--- src/rtl/imm_encoder_pkg.sv ---
// Shared constants for the instruction immediate encoder: ImmSrc codes and
// the instruction bit positions each immediate format occupies.
package imm_encoder_pkg;

    localparam int XLEN = 32;

    // Immediate format codes, identical to the decode-stage ImmSrc encoding
    localparam logic [2:0] IMM_I = 3'b000;
    localparam logic [2:0] IMM_U = 3'b001;
    localparam logic [2:0] IMM_S = 3'b010;
    localparam logic [2:0] IMM_B = 3'b011;
    localparam logic [2:0] IMM_J = 3'b100;

    // Instruction bits owned by the immediate for each format; every other
    // bit is taken from the base instruction word.
    localparam logic [XLEN-1:0] MASK_I = 32'hFFF0_0000;
    localparam logic [XLEN-1:0] MASK_U = 32'hFFFF_F000;
    localparam logic [XLEN-1:0] MASK_S = 32'hFE00_0F80;
    localparam logic [XLEN-1:0] MASK_B = 32'hFE00_0F80;
    localparam logic [XLEN-1:0] MASK_J = 32'hFFFF_F000;

endpackage

--- src/rtl/imm_pack.sv ---
// Combinational scatter of an immediate into its instruction bit positions,
// with a representability check and an ImmSrc legality check.
module imm_pack
    import imm_encoder_pkg::*;
(
    input  logic [2:0]      i_imm_src,
    input  logic [XLEN-1:0] i_imm,
    input  logic [XLEN-1:0] i_base,
    output logic [XLEN-1:0] o_instr,
    output logic            o_range_err,
    output logic            o_src_err
);

    logic [XLEN-1:0] w_imm_bits;
    logic [XLEN-1:0] w_mask;
    logic            w_uni_12;
    logic            w_uni_20;

    // Upper bits must be a pure sign extension for the field to hold the value
    assign w_uni_12 = (&i_imm[31:11]) || !(|i_imm[31:11]);
    assign w_uni_20 = (&i_imm[31:19]) || !(|i_imm[31:19]);

    // Select the field layout and the matching range rule for each format
    always_comb begin
        // NOTE: every output gets a default first so no path leaves a latch.
        w_imm_bits  = '0;
        w_mask      = '0;
        o_range_err = 1'b0;
        o_src_err   = 1'b0;
        case (i_imm_src)
            IMM_I: begin
                w_mask            = MASK_I;
                w_imm_bits[31:20] = i_imm[11:0];
                o_range_err       = !w_uni_12;
            end
            IMM_U: begin
                w_mask            = MASK_U;
                w_imm_bits[31:12] = i_imm[31:12];
                o_range_err       = |i_imm[11:0];
            end
            IMM_S: begin
                w_mask            = MASK_S;
                w_imm_bits[31:25] = i_imm[11:5];
                w_imm_bits[11:7]  = i_imm[4:0];
                o_range_err       = !w_uni_12;
            end
            IMM_B: begin
                w_mask            = MASK_B;
                w_imm_bits[31]    = i_imm[11];
                w_imm_bits[7]     = i_imm[10];
                w_imm_bits[30:25] = i_imm[9:4];
                w_imm_bits[11:8]  = i_imm[3:0];
                o_range_err       = !w_uni_12;
            end
            IMM_J: begin
                w_mask            = MASK_J;
                w_imm_bits[31]    = i_imm[19];
                w_imm_bits[19:12] = i_imm[18:11];
                w_imm_bits[20]    = i_imm[10];
                w_imm_bits[30:21] = i_imm[9:0];
                o_range_err       = !w_uni_20;
            end
            default: begin
                o_src_err = 1'b1;
            end
        endcase
    end

    assign o_instr = (i_base & ~w_mask) | w_imm_bits;

endmodule

--- src/rtl/imm_encoder.sv ---
// Streaming instruction encoder: packs immediates into base instructions,
// tags each legal result with a sequential word address, and tracks
// rejected requests in sticky flags and a saturating counter.
module imm_encoder
    import imm_encoder_pkg::*;
#(
    parameter int DATA_WIDTH    = 32,
    parameter int ADDR_WIDTH    = 8,
    parameter int ERR_CNT_WIDTH = 8
) (
    input  logic                     clk,
    input  logic                     rst,
    input  logic                     InValid,
    output logic                     InReady,
    input  logic [2:0]               ImmSrcIn,
    input  logic [DATA_WIDTH-1:0]    ImmIn,
    input  logic [DATA_WIDTH-1:0]    BaseInstrIn,
    output logic                     OutValid,
    input  logic                     OutReady,
    output logic [DATA_WIDTH-1:0]    InstrOut,
    output logic [ADDR_WIDTH-1:0]    AddrOut,
    output logic                     WrapPulse,
    output logic                     ErrRange,
    output logic                     ErrSrc,
    output logic [ERR_CNT_WIDTH-1:0] ErrCount,
    input  logic                     ClearErr
);

    logic [DATA_WIDTH-1:0]    w_packed;
    logic                     w_range_err;
    logic                     w_src_err;
    logic                     w_accept;
    logic                     w_legal_acc;
    logic                     w_err_acc;

    logic                     r_out_valid;
    logic [DATA_WIDTH-1:0]    r_instr;
    logic [ADDR_WIDTH-1:0]    r_addr;
    logic [ADDR_WIDTH-1:0]    r_cnt;
    logic                     r_wrap;
    logic                     r_err_range;
    logic                     r_err_src;
    logic [ERR_CNT_WIDTH-1:0] r_err_cnt;

    imm_pack u_pack (
        .i_imm_src   (ImmSrcIn),
        .i_imm       (ImmIn),
        .i_base      (BaseInstrIn),
        .o_instr     (w_packed),
        .o_range_err (w_range_err),
        .o_src_err   (w_src_err)
    );

    // Illegal requests are still consumed, so readiness ignores legality
    assign InReady     = !r_out_valid || OutReady;
    assign w_accept    = InValid && InReady;
    assign w_err_acc   = w_accept && (w_range_err || w_src_err);
    assign w_legal_acc = w_accept && !w_range_err && !w_src_err;

    // Output register: load on legal accept, drop when consumed, else hold
    always_ff @(posedge clk or posedge rst) begin
        // NOTE: sequential state uses non-blocking assignments only.
        if (rst) begin
            r_out_valid <= 1'b0;
            r_instr     <= '0;
            r_addr      <= '0;
        end else if (w_legal_acc) begin
            r_out_valid <= 1'b1;
            r_instr     <= w_packed;
            r_addr      <= r_cnt;
        end else if (OutReady) begin
            r_out_valid <= 1'b0;
        end
    end

    // Address counter advances per legal accept; pulse follows the wrap
    always_ff @(posedge clk or posedge rst) begin
        if (rst) begin
            r_cnt  <= '0;
            r_wrap <= 1'b0;
        end else begin
            r_wrap <= w_legal_acc && (r_cnt == '1);
            if (w_legal_acc) begin
                r_cnt <= r_cnt + ADDR_WIDTH'(1);
            end
        end
    end

    // Sticky error flags and saturating drop count; a new error beats a clear
    always_ff @(posedge clk or posedge rst) begin
        if (rst) begin
            r_err_range <= 1'b0;
            r_err_src   <= 1'b0;
            r_err_cnt   <= '0;
        end else if (w_err_acc) begin
            if (ClearErr) begin
                r_err_range <= w_range_err;
                r_err_src   <= w_src_err;
                r_err_cnt   <= ERR_CNT_WIDTH'(1);
            end else begin
                r_err_range <= r_err_range || w_range_err;
                r_err_src   <= r_err_src || w_src_err;
                if (r_err_cnt != '1) begin
                    r_err_cnt <= r_err_cnt + ERR_CNT_WIDTH'(1);
                end
            end
        end else if (ClearErr) begin
            r_err_range <= 1'b0;
            r_err_src   <= 1'b0;
            r_err_cnt   <= '0;
        end
    end

    assign OutValid  = r_out_valid;
    assign InstrOut  = r_instr;
    assign AddrOut   = r_addr;
    assign WrapPulse = r_wrap;
    assign ErrRange  = r_err_range;
    assign ErrSrc    = r_err_src;
    assign ErrCount  = r_err_cnt;

endmodule

--- config.mk ---
export PLATFORM = asap7
export DESIGN_NAME = imm_encoder
export DESIGN_NICKNAME = d
export VERILOG_FILES = /design/src/rtl/imm_encoder_pkg.sv /design/src/rtl/imm_pack.sv /design/src/rtl/imm_encoder.sv
export SDC_FILE = /design/constraint.sdc
export NUM_CORES = 1
export LEC_CHECK = 0
export BUFFER_PORTS_ARGS = -buffer_cell BUFx4_ASAP7_75t_R
export CAP_MARGIN = 20
export CORE_MARGIN = 1
export CORE_UTILIZATION = 50
export CORNER = WC
export CTS_CLUSTER_DIAMETER = 20
export DETAILED_ROUTE_END_ITERATION = 16
export PLACE_DENSITY = 0.78
export SLEW_MARGIN = 30
export SYNTH_ARGS = -nofsm -noshare
export SYNTH_HDL_FRONTEND = slang
export SYNTH_SLANG_ARGS = --single-unit
--- constraint.sdc ---
# times in ps, capacitances in fF
create_clock -name clk -period 690 [get_ports clk]
set_clock_uncertainty 5 [all_clocks]
set_input_delay 172.5 -clock clk [delete_from_list [all_inputs] [get_ports clk]]
set_output_delay 172.5 -clock clk [all_outputs]
set_load 2 [all_outputs]
# Yosys cells after proc, flatten, opt, wreduce, memory -nomap -nowiden
# Index checks and enable logic that the tools add are counted.
# op_classes
addsub,2
n_mul,0
div,0
order_cmp,0
n_eq_ne,6
n_shift,0
n_mux,18
n_bitwise,3
reduce_logical,32
# op_table
operator,n
$pmux W32 S3,1
$and A32 B32 Y32,1
$mux W8,4
$not A32 Y32,1
$or A32 B32 Y32,1
$pmux W7 S4,1
$reduce_and A21 Y1,1
$reduce_or A21 Y1,1
$add A8 B1 Y8 const B,2
$pmux W8 S2,1
$pmux W5 S3,1
$reduce_and A13 Y1,1
$reduce_or A13 Y1,1
$reduce_or A12 Y1,1
$pmux W5 S2,1
$eq A8 B8 Y1 const B,1
$mux W1,8
$ne A8 B8 Y1 const B,1
$eq A3 B2 Y1 const B,2
$logic_not A1 Y1,6
$logic_or A1 B1 Y1,6
$reduce_bool A2 Y1,3
$reduce_or A2 Y1,3
$logic_and A1 B1 Y1,5
7 further kinds,7
# totals
reg_bits,60
latch_bits,0
mem_bits_rw,0
rom_bits,0
input_bits,72
output_inout_bits,53
word_cells,69
n_memories,0

# Logic depth before layout (Yosys ltp)
# Gate-level depths: netlist of the first run.
# depth
ltp_word,9
mapped_depth,9

# Hierarchy
# A second synthesis of the first run with hierarchy kept.
# unflattened
hier_cells,416
area_unflattened_um2,55.652
# modules_own_cells
mod,instances,cells_each,area_per_inst_um2
imm_encoder,1,269,40.095
imm_pack,1,147,15.557

# Worst setup path before layout of the first run
# Ideal clock, no wire load.
# synth_timing
path_kind,input to register
start,input ImmIn[30]
end,register r_cnt[5]
setup_time_ps,34.3
arrival_time_ps,557.5
slack_ps,93.2
path_stages,8
cell_sequence,OR4x1 -> OR4x1 -> OA211x2 -> AOI211x1 -> NAND2x1 -> BUFx3 -> OR4x1 -> XOR2x2
# synth_via
elab_chain_len,8
word_cells_on_any_way,14
classes_between,1 x mux; 13 x reduce/logical
# synth_lines
item,line,rtl
from (decl),imm_encoder.sv:16,"input logic [DATA_WIDTH-1:0] ImmIn,"
$reduce_or A21 Y1 / $reduce_or A13 Y1 (equally long branches),"imm_pack.sv:20, imm_pack.sv:21",
$logic_not A1 Y1 (on tied branches),"imm_pack.sv:20, imm_pack.sv:21",
$logic_or A1 B1 Y1 (on tied branches),"imm_pack.sv:20, imm_pack.sv:21",
$logic_not A1 Y1 (on tied branches),--,
$pmux W1 S3 *,imm_pack.sv:30,case (i_imm_src)
$logic_not A1 Y1 *,imm_encoder.sv:58,assign w_legal_acc = w_accept && !w_range_err && !w_src_err;
$logic_and A1 B1 Y1 * (2 in a row),imm_encoder.sv:58,
to (signal assigned),imm_encoder.sv:84,r_cnt <= r_cnt + ADDR_WIDTH'(1);
to (decl),imm_encoder.sv:39,logic [ADDR_WIDTH-1:0] r_cnt;
# Mark *: on every way between the ends. The rest lies on a longest branch, timed or not.
# A chain may end at the register's enable or synchronous reset.

# Worst setup path in the final report of the first run
# layout_timing
start,input ImmIn[23]
end,register r_cnt[7]
# The elaborated chain is that of the path after synthesis.

==> impl_metrics.tcl, run 1 <==
set metrics [dict create \
    status "finished, final reports clean" \
    routed_wl_um 1210 \
    gp_congestion 0.549 \
    dieArea_um2 150 \
    cts_root_buf "BUFx2" \
    synthFlopType "DFFASRHQNx1" \
    ctsHoldBuffers 0 \
    grt_max_degree 61 \
    die_w_um 12.2 \
    max-vdd-ir-drop_mv 2.21 \
    fin_ws_ps 117 \
    hp-class "in -> reg" \
    synth_seq_cells 60 \
    p_leak_nw 734 \
    die_height_um 12.2 \
    internal_power_uw 190 \
    yosysMostFrequentCell "INVx1" \
    grt_pass1_wl_um 1970 \
    start_util 0.516 \
    setup_viol_count_final 0 \
    first_global_vias 4158 \
    cts_setup_buffers 0 \
    drt_pass1_iterations 4 \
    switching_share 0.334 \
    cp-end-kind "flip-flop" \
    cp-start-kind "input pin" \
    critPathMaxStageDelay_ps 91 \
    syn_area_per_cell_um2 0.136 \
    rsz0062_at_grt "false" \
    min_period_ps 573 \
    yosysTopAreaCell "DFFASRHQNx1" \
    grt_remaining_overflow 0 \
    htreeDepth 3 \
    cp.arrival_ps 633 \
    final_core_util 0.697 \
    portBuffers 124 \
    drive_gt1_frac 0.390 \
    synth_common_cells "INVx1 (65), DFFASRHQNx1 (60), AO21x1 (47), OA21x2 (28), NAND2x1 (23)" \
    cts_sinks 60 \
    ctsResizeCount 0 \
    dp_slack_ps 19.5 \
    core_area_um2 101 \
    netlist_area_um2 52.3 \
    multi_input_area_um2 24.8 \
    syn_inst 386 \
    critPathSlowestCell "OR5x1" \
    finalHoldViolCount 0 \
    track_usage 0.102 \
    dpl.hpwl_um 938 \
    clk_pin_slew_worst_paths_ps 51 \
    ys_types 32 \
    clockBufferDepth 2 \
    drt-initial-drc-count 101 \
    syn_to_final_growth_pct 35.2 \
    nets 641 \
    row_count 37 \
    p_per_area_nw_per_um2 4050 \
    sequentialPowerShare 0.407 \
    async_reset_ff_frac 1.00 \
    worstPathRequired_ps 750 \
    via_per_inst 6.72 \
    worstSkewPairLatency_ps 95 \
    slew_violations 0 \
    synth_top_area_share 0.435 \
    crit_type "in -> reg" \
    ys_seq_area_frac 0.435 \
    vias 4356 \
    cts_buffers 9 \
    critPathTopFamily "simple AND/OR/NAND/NOR gates" \
    fmax_ghz 1.74 \
    cp_num_buf_inv 1 \
    wl_per_cell_um 1.87 \
    relSlewSlack 0.598 \
    ys_top_cells_by_area "DFFASRHQNx1 (43%), AO21x1 (7.9%), OA21x2 (5.5%)" \
    fillers 566 \
    cts_tree "built" \
    power.clock.fraction 0.178 \
    p_sw_uw 95.6 \
    yosys_warnings 1 \
    ioPinCount 125 \
    ant_nets 0 \
    drc_errors 0 \
    antenna_cells 0 \
    cp_max_fo 8 \
    cp_common_cell "OR4x1" \
    period_share 0.831 \
    pwr-share-comb 0.415 \
    cp_cell_sequence "BUFx4, OR4x1, OR4x1, OA211x2, AOI211x1, NAND2x1, OR5x1, XOR2x2" \
    seq_area_um2 22.7 \
    worst_pin_slew_ps 129 \
    drv_cap 0 \
    tns_ps 0 \
]
-- state kept, by name, indices dropped and copies added (netlist names) --
signal     flops
WrapPulse      1
ErrSrc         1
InstrOut      32
ErrCount       8
AddrOut        8
OutValid       1
r_cnt          8
ErrRange       1
-- final timing paths --
| check | startpoint | to | slack, ps | cells after the start |
|---|---|---|---|---|
| max in group asynchronous | rst | InstrOut[28] | 504 | 3 |
| setup / recovery | ImmIn[23] | r_cnt[7] | 117 | 8 |
| setup reg to reg | OutValid | AddrOut[1] | 180 | 8 |
| min in group asynchronous | rst | InstrOut[31] | 88 | 2 |
| hold / removal | ClearErr | ErrCount[6] | 85 | 2 |
| hold reg to reg | ErrSrc | ErrSrc | 94 | 2 |
-- kinds of logic (layout without fill, tap and decap cells) --
kind of cell,after synthesis,in the layout,share of synthesized area
DFF,60,60,0.435
AOI/OAI and AO/OA,130,130,0.271
xor gates and xnor gates,11,11,0.0340
other,1,60,0.000836
buffers and inverters,89,218,0.0900
and+or+nand+nor,95,95,0.170
-- power groups by stage --
stage          Sequential [mW]  Combinational (mW)  Clock (mW)
4_1_cts                  0.117               0.119      0.0514
6_report                 0.117               0.119      0.0509
5_1_grt                  0.118               0.125      0.0548
3_3_place_gp             0.119               0.118           0
2_1_floorplan            0.115              0.0761           0
3_5_place_dp             0.119               0.118           0
-- per-layer routing --
metal  up-vias  track usage  routed length, µm
M2        2314        0.229                437
M6           0            0                  0
M4          74       0.0428                142
M7           -            0                  0
M5           0       0.0362                 60
M1        1649            -                  -
M3         319        0.194                569
-- final cells by class --
| cell class | instances | share of cell area |
|---|---|---|
| Sequential cell | 60 | 0.322 |
| Tie cell | 60 | 0.0371 |
| Clock inverter | 5 | 0.00598 |
| Inverter | 66 | 0.0416 |
| Timing Repair Buffer | 136 | 0.199 |
| Multi-Input combinational cell | 236 | 0.351 |
| Clock buffer | 11 | 0.0132 |
| Tap cell | 74 | 0.0305 |
-- stage by stage --
step	hold slack, ps	cell area (µm²)	total power, mW	instances
after floorplan	89.8	54.9	0.191	445
after global placement	95.6	68.8	0.236	630
after detailed placement	97.3	68.8	0.237	630
after CTS	82.9	70.2	0.287	646
after global routing	76.3	70.7	0.298	648
final	85.3	70.7	0.286	648
-- layout by cell type (no fill, tap or decap), types with 5 or more instances in the layout --
| cell | n |
|---|---|
| AND2x2 | 9 |
| AND3x1 | 15 |
| AND4x1 | 5 |
| AO21x1 | 47 |
| AO221x1 | 8 |
| AO22x1 | 16 |
| AO32x1 | 8 |
| BUFx2 | 17 |
| BUFx4 | 124 |
| DFFASRHQNx1 | 60 |
| INVx1 | 64 |
| NAND2x1 | 23 |
| NOR2x1 | 8 |
| OA211x2 | 15 |
| OA21x2 | 28 |
| OR2x2 | 6 |
| OR3x1 | 9 |
| OR4x1 | 13 |
| TIEHIx1 | 60 |
| XOR2x2 | 7 |
Note: power is estimated with default switching activity, not from simulation.
==> inputs of run 2 (changes only) <==
--- a/config.mk
+++ b/config.mk
@@ -5,14 +5,15 @@
 export SDC_FILE = /design/constraint.sdc
 export NUM_CORES = 1
 export LEC_CHECK = 0
+export ABC_AREA = 1
 export BUFFER_PORTS_ARGS = -buffer_cell BUFx4_ASAP7_75t_R
 export CAP_MARGIN = 20
 export CORE_MARGIN = 1
-export CORE_UTILIZATION = 50
+export CORE_UTILIZATION = 49
 export CORNER = WC
 export CTS_CLUSTER_DIAMETER = 20
 export DETAILED_ROUTE_END_ITERATION = 16
-export PLACE_DENSITY = 0.78
+export PLACE_DENSITY = 0.79
 export SLEW_MARGIN = 30
 export SYNTH_ARGS = -nofsm -noshare
 export SYNTH_HDL_FRONTEND = slang
==> constraint.sdc (replaced) <==
# times in ps, capacitances in fF
create_clock -name clk -period 460 [get_ports clk]
set_clock_uncertainty 5 [all_clocks]
set_input_delay 115 -clock clk [delete_from_list [all_inputs] [get_ports clk]]
set_output_delay 115 -clock clk [all_outputs]
set_load 2 [all_outputs]
==> run 2 against run 1 <==
Net effect:
- utilization is 1.5 points lower
- routed wire length is 6.4% higher
- via count is 8.2% higher
- largest cell class unchanged
- die area is 15% higher
- area after synthesis is 15% higher
- synthesized cell count is 19% higher
- first-iteration DRC count is 5.9% higher
- combinational power is 64% higher
- sequential power is 39% higher
- power is 59% higher
- register-to-register slack worse by 160 ps
- critical path depth is 1 higher
==> impl_metrics.tcl, run 2 <==
set metrics [dict create \
    status "finished, final reports clean" \
    fmax_ghz 2.28 \
    dpl.hpwl_um 1070 \
    crit_type "reg -> reg" \
    final_core_util 0.683 \
    max-vdd-ir-drop_mv 3.93 \
    yosysMostFrequentCell "INVx1" \
    synth_common_cells "INVx1 (79), DFFASRHQNx1 (60), NAND2x1 (54), NOR2x1 (48), OAI21x1 (46)" \
    routed_wl_um 1290 \
    vias 4713 \
    start_util 0.507 \
    row_count 40 \
    grt_pass1_wl_um 2120 \
    die_w_um 13.1 \
    clk_pin_slew_worst_paths_ps 30 \
    fin_ws_ps 21.3 \
    htreeDepth 3 \
    track_usage 0.0956 \
    mostFrequentLayoutCell "BUFx4" \
    cp-end-kind "flip-flop" \
    grt_remaining_overflow 0 \
    drive_gt1_frac 0.359 \
    via_per_inst 6.19 \
    ant_nets 0 \
    dp_slack_ps -48.3 \
    cts_buffers 9 \
    antenna_cells 0 \
    nets 749 \
    dieArea_um2 171 \
    core_area_um2 119 \
    cts_root_buf "BUFx4" \
    cp.arrival_ps 488 \
    critPathMaxStageDelay_ps 102 \
    synth_seq_cells 60 \
    ys_types 32 \
    finalHoldViolCount 0 \
    ys_seq_area_frac 0.377 \
    worst_pin_slew_ps 129 \
    rsz0062_at_grt "false" \
    critPathSlowestCell "DFFASRHQNx1" \
    die_height_um 13.1 \
    largest_register_ffs 32 \
    drt_pass1_iterations 4 \
    async_reset_ff_frac 1.00 \
    place_area_um2 79.1 \
    syn_area_per_cell_um2 0.132 \
    worstSkewPairLatency_ps 88 \
    period_share 0.954 \
    syn_to_final_growth_pct 34.8 \
    cts_tree "built" \
    worstPathRequired_ps 510 \
    p_per_area_nw_per_um2 5610 \
    fillers 661 \
    critPathTopFamily "simple AND/OR/NAND/NOR gates" \
    gp_congestion 0.547 \
    cp_max_fo 7 \
    setup_viol_count_final 0 \
    grt_max_degree 30 \
    ctsHoldBuffers 0 \
    p_leak_nw 867 \
    final_cell_mix "BUFx4 (133), INVx1 (78), DFFASRHQNx1 (60), TIEHIx1 (60), NAND2x1 (53)" \
    cts_sinks 60 \
    ys_top_cells_by_area "DFFASRHQNx1 (38%), OAI21x1 (8.9%), NAND2x1 (7.8%)" \
    first_global_vias 4558 \
    relSlewSlack 0.597 \
    synthFlopType "DFFASRHQNx1" \
    syn_inst 458 \
    wl_m3_um 608 \
    netlist_area_um2 60.3 \
    yosysTopAreaCell "DFFASRHQNx1" \
    cp-start-kind "flip-flop" \
    slew_violations 0 \
    r2r_slack_ps 21 \
    yosys_warnings 1 \
    drc_errors 0 \
    hold_slack_ps 49.8 \
    cp_cell_sequence "INVx2, NAND2x2, NOR2x1, NAND2x2, OR3x1, NOR2x1, AND2x2, OAI21x1, OAI21x1" \
    drt-initial-drc-count 107 \
    wl_m4_um 180 \
    tns_ps 0 \
    ioPinCount 125 \
    portBuffers 124 \
    hp-class "in -> reg" \
    wl_per_cell_um 1.69 \
    min_period_ps 439 \
    final_cell_area_um2 81.2 \
    clockBufferDepth 2 \
    drv_cap 0 \
    cp_num_buf_inv 1 \
    wl_m2_um 446 \
    synth_top_area_share 0.377 \
]
[run 2: cell families (layout without fill, tap and decap cells)]
kind of cell | count (synthesis) | after routing | share of synthesized area
AO/OA/AOI/OAI | 111 | 111 | 0.213
other | 1 | 60 | 0.000726
buffers and inverters | 105 | 270 | 0.102
AND/OR/NAND/NOR | 172 | 172 | 0.283
flip-flops | 60 | 60 | 0.377
XOR/XNOR | 9 | 9 | 0.0239
[run 2: final timing paths]
check | from | cells past startpoint | end
worst min register to register | InstrOut[4] | 1 | InstrOut[4]
max in group asynchronous | rst | 3 | InstrOut[31]
worst min-delay path | ClearErr | 2 | ErrCount[7]
min in group asynchronous | rst | 2 | ErrCount[0]
worst max register to register | ErrCount[1] | 9 | ErrCount[6]
worst max-delay path | ErrCount[1] | 9 | ErrCount[6]
[run 2: final cells by class]
| cell class | count | area, µm² | area share |
|---|---|---|---|
| clock inverters | 2 | 0.175 | 0.00215 |
| clock buffers | 14 | 1.72 | 0.0212 |
| repair buffers | 170 | 16.5 | 0.203 |
| tie cells | 60 | 2.62 | 0.0323 |
| multi-input cells | 292 | 31.4 | 0.386 |
| well taps | 80 | 2.33 | 0.0287 |
| flip-flops and latches | 60 | 22.7 | 0.280 |
| inverters | 84 | 3.79 | 0.0467 |
[run 2: layer usage]
layer	up-vias	share of wire	GRT usage
M6	0	0	0
M7	-	0	0
M2	2463	0.35	0.218
M4	66	0.14	0.0443
M5	0	0.039	0.0279
M1	1841	-	-
M3	343	0.47	0.182
[run 2: power breakdown]
group | switching (mW) | internal [mW]
Sequential | 0.0190 | 0.144
Clock | 0.0435 | 0.0550
Combinational | 0.0988 | 0.0952
[run 2: timing repair]
item | in CTS | in global routing
setup endpoints to repair | 0 | 6
setup buffers | 0 | 2
gates resized for setup | 0 | 1
[run 2: metrics by stage]
stage,power (mW),instances
2_1_floorplan,0.287,517
3_3_place_gp,0.358,744
3_5_place_dp,0.361,744
4_1_cts,0.459,760
5_1_grt,0.474,762
6_report,0.456,762
